[config.mk]
export PLATFORM = ihp-sg13g2
export DESIGN_NAME = instruction_fetch_stage_flat
export DESIGN_NICKNAME = d
export VERILOG_FILES = /design/src/rtl/cpu_isa_pkg.sv /design/src/rtl/instruction_fetch_stage_if.sv /design/src/rtl/if_id_reg.sv /design/src/rtl/instruction_fetch_stage.sv /design/src/flat_wrapper.sv
export SDC_FILE = /design/constraint.sdc
export NUM_CORES = 1
export LEC_CHECK = 0
export ABC_CLOCK_PERIOD_IN_PS = 1800
export BUFFER_PORTS_ARGS = -buffer_cell sg13g2_buf_2
export CAP_MARGIN = 10
export CORE_MARGIN = 22
export CORE_UTILIZATION = 51
export CTS_CLUSTER_DIAMETER = 50
export DETAILED_ROUTE_END_ITERATION = 16
export PLACE_DENSITY = 0.87
export SYNTH_ARGS = -nofsm -noshare
export SYNTH_HDL_FRONTEND = slang
export SYNTH_HIERARCHICAL = 1
export SYNTH_SLANG_ARGS = --single-unit
[constraint.sdc]
create_clock -name clk -period 1.8 [get_ports clk]
set_clock_uncertainty 0.05 [all_clocks]
set_input_delay 0.18 -clock clk [delete_from_list [all_inputs] [get_ports clk]]
set_output_delay 0.18 -clock clk [all_outputs]
set_load 0.01 [all_outputs]
[src/rtl/cpu_isa_pkg.sv]
// Shared ISA definitions for the pipelined CPU: field widths, opcode list and
// fetch FSM encoding, used by both the fetch stage and the instruction ROM.
package cpu_isa_pkg;

    localparam int PC_W   = 16;
    localparam int INST_W = 9;
    localparam int OP_W   = 5;
    localparam int CNT_W  = 16;

    typedef enum logic [OP_W-1:0] {
        OP_ADD  = 5'b00000,
        OP_HALT = 5'b11010,
        OP_TBD  = 5'b11011
    } opcode_e;

    typedef enum logic [1:0] {
        S_START,
        S_RUN,
        S_HALT
    } fetch_state_e;

    function automatic logic [OP_W-1:0] opcode_of(input logic [INST_W-1:0] inst);
        return inst[INST_W-1 -: OP_W];
    endfunction

endpackage

[src/rtl/instruction_fetch_stage_if.sv]
// Fetch-stage bus: ROM address/data, hazard and redirect controls, IF/ID outputs.
// master = the fetch stage, slave = ROM, hazard unit, EX and decode.
interface instruction_fetch_stage_if;
    import cpu_isa_pkg::*;

    logic [PC_W-1:0]   pc;
    logic [INST_W-1:0] rom_inst;
    logic              stall;
    logic              redirect_valid;
    logic [PC_W-1:0]   redirect_pc;
    logic [INST_W-1:0] id_inst;
    logic [PC_W-1:0]   id_pc;
    logic              id_valid;
    logic              halted;
    logic [CNT_W-1:0]  fetch_count;

    modport master (
        output pc, id_inst, id_pc, id_valid, halted, fetch_count,
        input  rom_inst, stall, redirect_valid, redirect_pc
    );

    modport slave (
        input  pc, id_inst, id_pc, id_valid, halted, fetch_count,
        output rom_inst, stall, redirect_valid, redirect_pc
    );

endinterface

[src/rtl/if_id_reg.sv]
// Generic pipeline register with flush > hold > load priority; usable for
// IF/ID and ID/EX alike.
module if_id_reg #(
    parameter int DATA_W = 9,
    parameter int ADDR_W = 16
) (
    input  logic              clk,
    input  logic              rst_n,
    input  logic              flush,
    input  logic              hold,
    input  logic              load,
    input  logic [DATA_W-1:0] in_inst,
    input  logic [ADDR_W-1:0] in_pc,
    output logic [DATA_W-1:0] inst,
    output logic [ADDR_W-1:0] pc,
    output logic              valid
);

    // NOTE: state uses non-blocking assignments so every register samples
    // pre-edge values regardless of process ordering.
    always_ff @(posedge clk) begin
        if (!rst_n) begin
            // NOTE: payload is reset too, not just valid, so downstream sees
            // a defined all-zero instruction rather than X after reset.
            inst  <= '0;
            pc    <= '0;
            valid <= 1'b0;
        end else if (flush) begin
            valid <= 1'b0;
        end else if (hold) begin
            valid <= valid;
        end else if (load) begin
            inst  <= in_inst;
            pc    <= in_pc;
            valid <= 1'b1;
        end
    end

endmodule

[src/rtl/instruction_fetch_stage.sv]
// IF stage: owns the PC, feeds the combinational ROM, registers instructions
// into IF/ID, and handles stall, EX redirect and halt.
module instruction_fetch_stage
    import cpu_isa_pkg::*;
#(
    parameter logic [PC_W-1:0] RESET_PC = '0,
    parameter logic [OP_W-1:0] HALT_OP  = OP_HALT
) (
    input  logic                       clk,
    input  logic                       rst_n,
    instruction_fetch_stage_if.master  bus
);

    fetch_state_e     state_q, state_next;
    logic [PC_W-1:0]  pc_q, pc_next;
    logic             halted_q, halted_next;
    logic [CNT_W-1:0] count_q;
    logic             load, flush, hold, count_inc;

    always_comb begin
        // NOTE: every output gets a default first so no path leaves a
        // variable unassigned, which would infer a latch.
        state_next  = state_q;
        pc_next     = pc_q;
        halted_next = halted_q;
        load        = 1'b0;
        flush       = 1'b0;
        hold        = 1'b0;
        count_inc   = 1'b0;

        unique case (state_q)
            S_START: begin
                pc_next    = RESET_PC;
                state_next = S_RUN;
            end
            S_RUN: begin
                if (bus.redirect_valid) begin
                    pc_next = bus.redirect_pc;
                    flush   = 1'b1;
                end else if (bus.stall) begin
                    hold = 1'b1;
                end else begin
                    load      = 1'b1;
                    count_inc = 1'b1;
                    // Halt is delivered to ID but the PC parks on it.
                    if (opcode_of(bus.rom_inst) == HALT_OP)
                        state_next = S_HALT;
                    else
                        pc_next = pc_q + PC_W'(1);
                end
            end
            S_HALT: begin
                flush = 1'b1;
                // An older taken branch can cancel a speculatively fetched halt.
                if (bus.redirect_valid) begin
                    pc_next     = bus.redirect_pc;
                    halted_next = 1'b0;
                    state_next  = S_RUN;
                end else begin
                    halted_next = 1'b1;
                end
            end
            default: state_next = S_START;
        endcase
    end

    always_ff @(posedge clk) begin
        if (!rst_n) begin
            state_q  <= S_START;
            pc_q     <= RESET_PC;
            halted_q <= 1'b0;
            count_q  <= '0;
        end else begin
            state_q  <= state_next;
            pc_q     <= pc_next;
            halted_q <= halted_next;
            if (count_inc && count_q != '1)
                count_q <= count_q + CNT_W'(1);
        end
    end

    if_id_reg #(
        .DATA_W (INST_W),
        .ADDR_W (PC_W)
    ) u_if_id (
        .clk     (clk),
        .rst_n   (rst_n),
        .flush   (flush),
        .hold    (hold),
        .load    (load),
        .in_inst (bus.rom_inst),
        .in_pc   (pc_q),
        .inst    (bus.id_inst),
        .pc      (bus.id_pc),
        .valid   (bus.id_valid)
    );

    assign bus.pc          = pc_q;
    assign bus.halted      = halted_q;
    assign bus.fetch_count = count_q;

endmodule

[src/flat_wrapper.sv]
// flat-port wrapper written by rule: the top's interface ports become plain ports
module instruction_fetch_stage_flat import cpu_isa_pkg::*;
#(
    parameter logic [PC_W-1:0] RESET_PC = '0,
    parameter logic [OP_W-1:0] HALT_OP  = OP_HALT
)
  (clk, rst_n, bus_pc, bus_id_inst, bus_id_pc, bus_id_valid, bus_halted, bus_fetch_count, bus_rom_inst, bus_stall, bus_redirect_valid, bus_redirect_pc);
  instruction_fetch_stage_if bus_i ();
  input  logic clk;
  input  logic rst_n;
  output wire logic [$bits(bus_i.pc)-1:0] bus_pc;
  output wire logic [$bits(bus_i.id_inst)-1:0] bus_id_inst;
  output wire logic [$bits(bus_i.id_pc)-1:0] bus_id_pc;
  output wire logic [$bits(bus_i.id_valid)-1:0] bus_id_valid;
  output wire logic [$bits(bus_i.halted)-1:0] bus_halted;
  output wire logic [$bits(bus_i.fetch_count)-1:0] bus_fetch_count;
  input wire logic [$bits(bus_i.rom_inst)-1:0] bus_rom_inst;
  input wire logic [$bits(bus_i.stall)-1:0] bus_stall;
  input wire logic [$bits(bus_i.redirect_valid)-1:0] bus_redirect_valid;
  input wire logic [$bits(bus_i.redirect_pc)-1:0] bus_redirect_pc;
  assign bus_pc = bus_i.pc;
  assign bus_id_inst = bus_i.id_inst;
  assign bus_id_pc = bus_i.id_pc;
  assign bus_id_valid = bus_i.id_valid;
  assign bus_halted = bus_i.halted;
  assign bus_fetch_count = bus_i.fetch_count;
  assign bus_i.rom_inst = bus_rom_inst;
  assign bus_i.stall = bus_stall;
  assign bus_i.redirect_valid = bus_redirect_valid;
  assign bus_i.redirect_pc = bus_redirect_pc;
  instruction_fetch_stage #(.RESET_PC(RESET_PC), .HALT_OP(HALT_OP)) u_core (.clk(clk), .rst_n(rst_n), .bus(bus_i));
endmodule
# Word-level counts from Yosys, hierarchy flattened
# Index checks and enable logic that the tools add are counted.
word_totals:
  latchBits: 0
  register_bits: 61
  romBits: 0
  elab_cells: 49
  ram_bits: 0
  memories: 0
op_classes:
  n_mul: 0
  n_eq_ne: 10
  order_cmp: 0
  n_mux: 19
  div_mod_pow: 0
  n_reduce_logical: 8
  bitwise_logic: 3
  n_shift: 0
  add_sub_neg: 2
op_table:
  columns: ["cell", "count"]
  rows:
  - ["$mux 16", 4]
  - ["$pmux 16 s3", 1]
  - ["$add 16x1->16 const B", 2]
  - ["$ne 16x16->1 const B", 1]
  - ["$mux 1", 8]
  - ["$mux 2", 4]
  - ["$reduce_and 4->1", 2]
  - ["$ne 2x2->1 const B", 3]
  - ["$ne 3x3->1 const B", 2]
  - ["$pmux 2 s3", 1]
  - ["$eq 5x5->1 const B", 1]
  - ["$not 1->1", 3]
  - ["$reduce_and 3->1", 1]
  - ["$reduce_bool 3->1", 1]
  - ["$eq 2x1->1 const B", 1]
  - ["$eq 2x2->1 const B", 1]
  - ["$logic_not 2->1", 1]
  - ["$ne 2x1->1 const B", 1]
  - ["$pmux 1 s2", 1]
  - ["$reduce_and 2->1", 1]
  - ["$reduce_or 2->1", 1]
  - ["$logic_and 1x1->1", 1]

# Logic depth before layout (Yosys ltp)
# Gate-level depths: netlist (run 1).
depth:
  depth_word: 5
  ltp_mapped: 8
  ltp_nobuf: 6

# Modules after synthesis
# Netlist (run 1), hierarchy kept.
by_module_without_submodules:
  columns: ["module", "area_per_inst_um2", "n_inst", "cells_per_inst", "seq_area_each_um2"]
  rows:
  - ["instruction_fetch_stage", 3925.9, 1, 266, 1714.6]
  - ["if_id_reg", 2344.2, 1, 116, 1273.7]

# Least setup slack after synthesis (run 1)
# OpenSTA, ideal clock, no wires.
synth_timing:
  path_kind: "flip-flop to flip-flop"
  start: "reg u_core.state_q[0]"
  end: "reg u_core.u_if_id.pc[0]"
  path_slack_ns: 0.383
  stages_incl_launch_ff: 9
  required_time_ns: 1.628
  arrival_time_ns: 1.245
  synth_period_minus_slack_ns: 1.417
  path_cell_list: "dfrbpq_1 > buf_8 > nor2b_1 > nand2_1 > inv_1 > inv_4 > nor3_2 > buf_8 > mux2_1"
synth_rtl:
  columns: ["element", "line", "text"]
  rows:
  - ["start, declared", "instruction_fetch_stage.sv:14", "fetch_state_e state_q, state_next;"]
  - ["start signal, assigned", "instruction_fetch_stage.sv:74", "state_q <= state_next;"]
  - ["$eq 2x1->1", null, null]
  - ["$mux 1", null, null]
  - ["named net u_core.count_inc", "instruction_fetch_stage.sv:18", "logic load, flush, hold, count_inc;"]
  - ["$reduce_and 3->1 (no line)", null, null]
  - ["end signal, assigned", "if_id_reg.sv:34", "pc <= in_pc;"]
  - ["end, declared", "if_id_reg.sv:15", "output logic [ADDR_W-1:0] pc,"]
# The timed path passes the listed nets, and every way through them passes these cells.
# A chain may end at the register's enable or synchronous reset.

# Worst setup path in the final report (run 1)
layout_timing:
  start: "reg u_core.count_q[7] (netlist: u_core/bus.fetch_count[7])"
  end: "reg u_core.count_q[2] (netlist: u_core/bus.fetch_count[2])"
layout_via:
  elab_chain_len: 2
layout_rtl:
  columns: ["element", "line", "text"]
  rows:
  - ["start, declared", "instruction_fetch_stage.sv:17", "logic [CNT_W-1:0] count_q;"]
  - ["start signal, assigned", "instruction_fetch_stage.sv:78", "count_q <= count_q + CNT_W'(1);"]
  - ["$ne 16x16->1", "instruction_fetch_stage.sv:77", "if (count_inc && count_q != '1)"]
  - ["$logic_and 1x1->1", "instruction_fetch_stage.sv:77", null]
# No other way between the ends.

==> results.txt, run 1 <==
Startpoint type of the worst setup path: flip-flop
Mapped cell area: 6270 um2
Compound-cell area share of the yosys netlist: 11.0%
RR Startpoint: u_core/bus.fetch_count[7]
DR vias: 3173
Final HPWL DP: 11.0 mm
Class of the worst hold path: in2reg
DRT antenna net count: 0
Post-synthesis simple-gate area fraction: 26.9%
Avg Inst Size Synth: 16.4 um2
Synth Instances: 382
Critical Path RT: 1.96 ns
Gr usage total: 7.92%
Setup slack at placement: 0.249 ns
GRT overflow: 0
Final worst slack: 0.280 ns
DR iter-0 viols: 159
Setup CP Type: reg2reg
WHS Path Cells: 3
Warnings from Yosys: 5
Mux contribution to synthesized area: 7.38%
Core area: 12100 um2
# Taps: 0
Postcts setup bufs: 0
Die area: 24000 um2
Clock Pin Slew Worst Setup and Hold Paths: 0.03 ns
Period utilization: 84.4%
Arr. time, crit path: 1.67 ns
Port bufs: 87
Post-synth top cells: and2_1, dfrbpq_1, nor2_1
H-Tree Depth: 4
Top cell type's share of synthesized area: 47.7%
Maximum vdd drop: 0.00537 V
Area Overhead vs Synth: 26.3%
I/O pin cnt: 88
Antenna diodes: 0
Final setup violation count: 0
Nets: 587
Largest family of logic cells by synthesized area: simple AND/OR/NAND/NOR gates
Worst setup endpoint: u_core/bus.fetch_count[2]
Pwr dens: 394 nW/um2
Share of layout cells above drive strength 1: 20.9%
Num CTS Buffers: 17
Area share of xor/xnor cells in the synthesized design: 2.08%
Post-cts hold buffer count: 0
Post-Route WL: 13.7 mm
Drt pass-1 iters: 4
Max-fanout violation count: 1
Worst Max-Slew Pin Slew: 0.498 ns
Cts repair resizes: 0
Vias in the first global route: 3208
Placer Congestion: 0.546
Pin count of the biggest net entering global routing: 17
Terminus of the critical flop-to-flop path: u_core/bus.fetch_count[2]
R2R Setup Slk: 0.28 ns
Slew Viols, Final: 0
Yosys cell types: 33
Max-Cap Viols: 0
Status: finished with violations
Vias per inst: 5.68
CTS tree: built
Most frequent cell after synthesis: and2_1
Final min period: 1.52 ns
Synth Flop Type: dfrbpq_1
CP Launch Point: u_core/bus.fetch_count[7]
Per-cell routed wire length: 24.6 um
Synth area leaders: dfrbpq_1, and2_1, mux2_1
Fmax: 658 MHz
Worst-Skew Late Latency: 0.33 ns
Final Hold Viols: 0
Max-slew headroom: 80.1%
Die height: 155 um
Clk buf depth: 2
Failing checks: max-fanout violations
Remaining DRCs: 0
Post-synth top area cell: dfrbpq_1
Clock Sink Count: 61
Initial cell density of the core: 51.8%
Synth Register Bits: 61
RSZ-0062 raised after global routing: no
Root Driver: buf_4
Initial antenna violation count: 0
Global-route wire length before repair: 21.2 mm
Max FO, Critical Path: 8
Die Wd: 155 um
R2r worst-path depth: 6
Total negative slack: 0 ns
Std-Cell Rows: 29
Critical Path Sink Type: flip-flop
Sequential area share after synthesis: 47.7%
Static Leakage: 309 nW
[worst min path at each step]
stage | endpoint | start | slack [ns]
after floorplan | u_core/u_if_id/valid | u_core/u_if_id/valid | 0.24
after global placement | u_core/u_if_id/valid | u_core/u_if_id/valid | 0.25
after detailed placement | u_core/bus.fetch_count[15] | u_core/bus.fetch_count[15] | 0.25
after CTS | u_core/bus.pc[0] | bus_redirect_pc[0] | 0.01
after global routing | u_core/bus.pc[0] | bus_redirect_pc[0] | 0.005
final | u_core/bus.pc[0] | bus_redirect_pc[0] | 0.02
[kinds of logic (layout without fill, tap and decap cells)]
family / after synthesis / in the layout
mux: 25 / 25
other cells: 2 / 61
compound gates: 68 / 68
flops: 61 / 61
buf+inv: 32 / 150
simple gates: 185 / 185
xor+xnor: 9 / 9
[critical path, cell delays in order (launching register included)]
cell      delay, ns
dfrbpq_1       0.25
nand4_1        0.17
nor3_1         0.45
buf_1          0.21
a21oi_1        0.09
xnor2_1        0.11
nor2_1         0.06
[metal layers]
layer	global-route usage (%)	wire length [um]
Metal5	0	21
Metal4	0.482	735
Metal3	11.5	5870
Metal2	20.9	7110
[placed cells by master (no fill, tap or decap), types with 6 or more instances in the layout]
cell | Yosys | layout
buf_2 | 3 | 87
and2_1 | 70 | 70
dfrbpq_1 | 61 | 61
tiehi | 2 | 61
nor2_1 | 32 | 32
buf_1 | 12 | 29
o21ai_1 | 22 | 22
a21oi_1 | 22 | 22
mux2_1 | 20 | 20
buf_8 | 5 | 18
nand2_1 | 16 | 16
inv_1 | 11 | 14
nand2b_1 | 13 | 13
a22oi_1 | 13 | 13
nand3_1 | 12 | 12
nor3_1 | 12 | 12
a21o_1 | 7 | 7
nand4_1 | 6 | 6
nand3b_1 | 6 | 6
[area by class of cell]
class / instances / area, um2
Clock buffer: 17 / 392
Clock inverter: 3 / 16.3
Fill cell: 596 / 4180
Inverter: 12 / 70.8
Multi-Input combinational cell: 287 / 2960
Sequential cell: 61 / 2990
Tie cell: 61 / 443
Timing Repair Buffer: 118 / 1050
[power breakdown]
part	switching [mW]	internal, mW	total [mW]
Combinational	0.106	0.0806	0.187
Sequential	0.0178	1.86	1.88
Clock	0.380	0.673	1.05
Total	0.504	2.62	3.12
[stage by stage]
stage	utilization (%)	total power [mW]	hold slack, ns	cell area (um2)	std cells
global route	65.5	3.22	0.00502	7920	559
detailed placement	62.1	2.08	0.255	7510	539
floorplan	-	2.01	0.240	6700	441
finish	65.5	3.12	0.0190	7920	559
global placement	62.1	2.08	0.246	7510	539
CTS	65.5	3.15	0.0105	7920	559
[registers in the layout, indices dropped and copies added (netlist names)]
signal,cells
u_core/bus.fetch_count,16
u_core/bus.halted,1
u_core/bus.pc,16
u_core/state_q,2
u_core/u_if_id/inst,9
u_core/u_if_id/pc,16
u_core/u_if_id/valid,1
No activity file was read; power rests on OpenSTA's default activity.
==> inputs of run 2 (changes only) <==
ABC_CLOCK_PERIOD_IN_PS = 1570   (was 1800)
clock period = 1.57 ns   (was 1.8 ns; I/O delays follow)
==> run 2 against run 1 <==
The run still ends with max-fanout violations unresolved; worst setup slack got worse by 0.13 ns; final area increased by 0.89%; critical path depth unchanged; critical path type unchanged; global-route usage is 0.14 points higher; register-to-register slack lost 0.13 ns; final cell count grew 1.8%; highest routed layer is now Metal4; utilization rose by 0.58 points; sequential share of layout area down 0.33 points.
==> results.txt, run 2 (same netlist as run 1, synthesis figures left out) <==
Per-cell routed wire length: 24.5 um (-0.21%)
Postcts setup bufs: 0 (unchanged)
Area Overhead vs Synth: 27.5%
Final min period: 1.42 ns (-0.0991 ns)
Placed Area: 7540 um2 (+0.29%)
R2r worst-path depth: 6 (unchanged)
Die area: 24000 um2 (unchanged)
Register area: 2990 um2 (unchanged)
DR vias: 3304 (+4.1%)
Initial cell density of the core: 51.8% (unchanged)
Class of the worst hold path: in2reg
Multi-input logic area: 2960 um2 (unchanged)
DRT antenna net count: 0 (unchanged)
Placer Congestion: 0.539 (-1.2%)
Setup slack at placement: 0.0948 ns (-0.155 ns)
CTS tree: built
Die height: 155 um (unchanged)
# Taps: 0 (unchanged)
Post-Route WL: 14.0 mm (+1.6%)
Max FO, Critical Path: 7 (-1)
Max-Cap Viols: 0 (unchanged)
Commonest cells after routing, fill and taps aside: buf_2, and2_1, dfrbpq_1, tiehi, buf_1
H-Tree Depth: 4 (unchanged)
Commonest non-fill, non-tap cell in the layout: buf_2
CP Launch Point: u_core/bus.pc[1]
Final setup violation count: 0 (unchanged)
Clock Sink Count: 61 (unchanged)
Period utilization: 90.5% (+6.1 points)
Pin count of the biggest net entering global routing: 17 (unchanged)
Gr usage total: 8.06% (+0.14 points)
Drt pass-1 iters: 4 (unchanged)
Clk buf depth: 2 (unchanged)
Critical Path RT: 1.71 ns (-0.25 ns)
Port bufs: 87 (unchanged)
Share of layout cells above drive strength 1: 20.6% (-0.37 points)
I/O pin cnt: 88 (unchanged)
Total negative slack: 0 ns (unchanged)
Clock Pin Slew Worst Setup and Hold Paths: 0.03 ns (about the same)
Critical Path Sink Type: flip-flop
Startpoint type of the worst setup path: flip-flop
Max-fanout violation count: 1 (unchanged)
Std-Cell Rows: 29 (unchanged)
Nets: 597 (+1.7%)
RSZ-0062 raised after global routing: no
Terminus of the critical flop-to-flop path: u_core/bus.pc[10]
Final worst slack: 0.149 ns (-0.131 ns)
Slew Viols, Final: 0 (unchanged)
Worst Max-Slew Pin Slew: 0.308 ns (-0.190 ns)
Remaining DRCs: 0 (unchanged)
RR Startpoint: u_core/bus.pc[1]
Fillers: 611 (+2.5%)
Initial antenna violation count: 0 (unchanged)
Global-route wire length before repair: 21.6 mm (+1.7%)
Antenna diodes: 0 (unchanged)
Static Leakage: 301 nW (-2.7%)
Num CTS Buffers: 17 (unchanged)
Max-slew headroom: 87.7% (+7.6 points)
Setup CP Type: reg2reg
Core area: 12100 um2 (unchanged)
Worst setup endpoint: u_core/bus.pc[10]
Root Driver: buf_4
Vias in the first global route: 3263 (+1.7%)
Arr. time, crit path: 1.56 ns (-0.11 ns)
R2R Setup Slk: 0.15 ns (-0.13 ns)
Final Hold Viols: 0 (unchanged)
DR iter-0 viols: 256 (+61%)
Final Cell Area: 7990 um2 (+0.89%)
Tot Pwr: 3.59 mW (+15%)
GRT overflow: 0 (unchanged)
Status: finished with violations
Die Wd: 155 um (unchanged)
Worst-Skew Late Latency: 0.33 ns (about the same)
Fmax: 704 MHz (+7.0%)
Final HPWL DP: 11.1 mm (+1.7%)
Maximum vdd drop: 0.00625 V (+16%)
Failing checks: max-fanout violations
Pwr dens: 449 nW/um2 (+14%)
Vias per inst: 5.81 (+2.3%)
## run 2: cell count changes in the layout (fill, tap and decap cells not counted), sizes merged
cell,previous run,this run
dlygate4sd3,0,3
buf,135,142
## run 2: critical path, cell delays in order (launching register included)
cell      delay (ns)
dfrbpq_1        0.26
nand4_1         0.26
buf_1           0.17
nor3_1          0.21
a22oi_1         0.10
nand2b_1        0.09
a221oi_1        0.13
## run 2: final cells by class
cell class	instances	share of cell area, %
timing repair buffer	128	14.0
multi-input combinational	287	37.1
clock buffer	17	4.90
inverter	12	0.885
sequential	61	37.4
clock inverter	3	0.204
tie	61	5.54
## run 2: worst min path at each step
stage | startpoint | endpoint | slack, ns | cells past startpoint
floorplan | bus_redirect_pc[10] | u_core/bus.pc[10] | 0.23 | 2
global placement | u_core/bus.fetch_count[15] | u_core/bus.fetch_count[15] | 0.25 | 2
detailed placement | u_core/u_if_id/valid | u_core/u_if_id/valid | 0.26 | 2
CTS | bus_redirect_pc[6] | u_core/bus.pc[6] | 0.002 | 3
global route | bus_redirect_pc[5] | u_core/bus.pc[5] | 0.002 | 3
finish | bus_redirect_pc[6] | u_core/bus.pc[6] | 0.01 | 3
## run 2: layer usage
| layer | wire, um | vias to the layer above | global-route usage, % |
|---|---|---|---|
| Metal1 | - | 1668 | - |
| Metal2 | 7040 | 1474 | 21.1 |
| Metal3 | 5930 | 162 | 11.9 |
| Metal4 | 984 | 0 | 0.443 |
| Metal5 | 0 | - | 0 |
## run 2: stage by stage
stage                     hold WS, ns  instances  util, %
final                          0.0120        569     66.0
after floorplan                 0.229        441        -
after global routing          0.00207        569     66.0
after detailed placement        0.257        546     62.3
after CTS                     0.00197        569     66.0
after global placement          0.250        546     62.3
## run 2: report_power, final
group / switching (mW) / internal, mW
sequential: 0.0181 / 2.14
clock: 0.439 / 0.772
combinational: 0.126 / 0.0956
## run 2: repair_timing
action | in CTS | in global routing
gates resized for setup | 0 | 0
hold endpoints to repair | 3 | 0
hold buffers | 3 | 0
==> inputs of run 3 (changes only) <==
CORE_UTILIZATION = 45   (was 51)
PLACE_DENSITY = 0.79   (was 0.87)
==> run 3 against run 2 <==
The flow still finishes with violations (max-fanout violations); sequential share of layout area shrank 0.10 points; hold slack gained 0.0072 ns; non-clock buffer count is the same; via count shrank 4.4%; sequential power is essentially flat; utilization shrank 7.9 points; maximum frequency shrank 2.2%; clock power is essentially flat; sequential cell count is the same; routed wire length shrank 1.7%; global-route usage shrank 0.79 points; combinational power is essentially flat; largest power group unchanged; highest routed layer is now Metal5.
==> results.txt, run 3 (same netlist as run 1, synthesis figures left out) <==
Status: finished with violations
Failing checks: max-fanout violations
Fillers: 757 (+24%)
CTS tree: built
Max-slew headroom: 84.7% (-3.0 points)
Final min period: 1.45 ns (+0.0316 ns)
Clock Sink Count: 61 (unchanged)
DRT antenna net count: 0 (unchanged)
Commonest non-fill, non-tap cell in the layout: buf_2
Max-Cap Viols: 0 (unchanged)
H-Tree Depth: 4 (unchanged)
Drt pass-1 iters: 4 (unchanged)
Pwr dens: 449 nW/um2 (about the same)
Clock Pin Slew Worst Setup and Hold Paths: 0.03 ns (about the same)
DR iter-0 viols: 172 (-33%)
Num CTS Buffers: 17 (unchanged)
Final setup violation count: 0 (unchanged)
Initial antenna violation count: 0 (unchanged)
Arr. time, crit path: 1.59 ns (+0.03 ns)
WL Metal2: 7.12 mm (+1.2%)
Length of routed Metal3 wiring: 5.86 mm (-1.3%)
Global-route wire length before repair: 21.4 mm (-0.60%)
Total negative slack: 0 ns (unchanged)
Period utilization: 92.5% (+2.0 points)
Final Cell Area: 8010 um2 (+0.27%)
Maximum vdd drop: 0.00539 V (-14%)
Gr usage total: 7.26% (-0.79 points)
Die Wd: 162 um (+4.6%)
Static Leakage: 402 nW (+33%)
Die height: 162 um (+4.6%)
Startpoint type of the worst setup path: flip-flop
Fmax: 689 MHz (-2.2%)
Worst-Skew Late Latency: 0.33 ns (about the same)
Pin count of the biggest net entering global routing: 17 (unchanged)
Placed Area: 7540 um2 (about the same)
Metal4 WL: 711 um (-28%)
Share of layout cells above drive strength 1: 21.6% (+1.1 points)
Std-Cell Rows: 31 (+6.9%)
DR vias: 3160 (-4.4%)
Final Hold Viols: 0 (unchanged)
Vias in the first global route: 3218 (-1.4%)
Area Overhead vs Synth: 27.8%
I/O pin cnt: 88 (unchanged)
Initial cell density of the core: 45.5% (-6.3 points)
Remaining DRCs: 0 (unchanged)
Die area: 26300 um2 (+9.5%)
Critical Path Sink Type: flip-flop
Clk buf depth: 2 (unchanged)
# Taps: 0 (unchanged)
Core area: 13800 um2 (+14%)
Placer Congestion: 0.516 (-4.4%)
Port bufs: 87 (unchanged)
Slew Viols, Final: 0 (unchanged)
Vias per inst: 5.55 (-4.4%)
Post-Route WL: 13.7 mm (-1.7%)
Class of the worst hold path: in2reg
Max FO, Critical Path: 8 (+1)
Root Driver: buf_4
Setup CP Type: reg2reg
Antenna diodes: 0 (unchanged)
Per-cell routed wire length: 24.1 um (-1.7%)
GRT overflow: 0 (unchanged)
Max-fanout violation count: 1 (unchanged)
Worst Max-Slew Pin Slew: 0.383 ns (+0.0748 ns)
Nets: 597 (unchanged)
RSZ-0062 raised after global routing: no
Final HPWL DP: 11.0 mm (-1.1%)
Critical Path RT: 1.71 ns (about the same)
Commonest cells after routing, fill and taps aside: buf_2, and2_1, dfrbpq_1, tiehi, nor2_1
==> run 3: layout make-up <==
type                       count  area [um2]  share of cell area, %
sequential                    61        2990                   37.3
timing repair buffer         128        1140                   14.2
inverter                      12        70.8                  0.883
clock inverter                 3        16.3                  0.204
multi-input combinational    287        2960                   37.0
tie                           61         443                   5.52
clock buffer                  17         392                   4.89
==> run 3: final timing paths <==
check,slack (ns),startpoint,endpoint,cells after the start
worst max-delay path,0.12,u_core/state_q[1],u_core/bus.pc[2],9
worst min register to register,0.23,u_core/u_if_id/valid,u_core/u_if_id/valid,2
worst min-delay path,0.02,bus_redirect_pc[5],u_core/bus.pc[5],3
worst max register to register,0.12,u_core/state_q[1],u_core/bus.pc[2],9
==> run 3: metrics by stage <==
step	utilization (%)	total power, mW	std cells	worst slack (ns)	hold WS, ns
floorplan	-	2.31	441	0.153	0.229
finish	58.2	3.60	569	0.118	0.0193
CTS	57.9	3.62	566	0.0413	0.00389
global placement	54.7	2.38	544	0.0840	0.237
detailed placement	54.7	2.39	544	0.0194	0.230
global route	58.2	3.71	569	0.0100	0.00407
==> run 3: metal layers <==
layer   vias to the layer above  global-route usage [%]  share of wire (%)
Metal5                        -                       0               0.23
Metal4                        2                   0.192                5.2
Metal3                       90                    11.0                 43
Metal2                     1400                    18.8                 52
Metal1                     1668                       -                  -
==> run 3: power breakdown <==
part | total [mW] | internal (mW) | switching [mW]
Sequential | 2.16 | 2.14 | 0.0203
Combinational | 0.219 | 0.0964 | 0.123
Clock | 1.22 | 0.771 | 0.449
Total | 3.60 | 3.00 | 0.592
==> run 3: critical path, cell delays in order (launching register included) <==
cell,delay (ns)
dfrbpq_1,0.21
buf_2,0.13
nand2b_1,0.12
o21ai_1,0.10
buf_2,0.14
buf_2,0.12
buf_4,0.13
a22oi_1,0.10
nand2b_1,0.13
a21oi_1,0.10
==> run 3: what timing repair did <==
item	CTS	global route
endpoints found under the setup margin	0	23
setup buffers	0	3
hold buffers	2	0
gates resized for setup	0	3
hold endpoints to repair	2	0
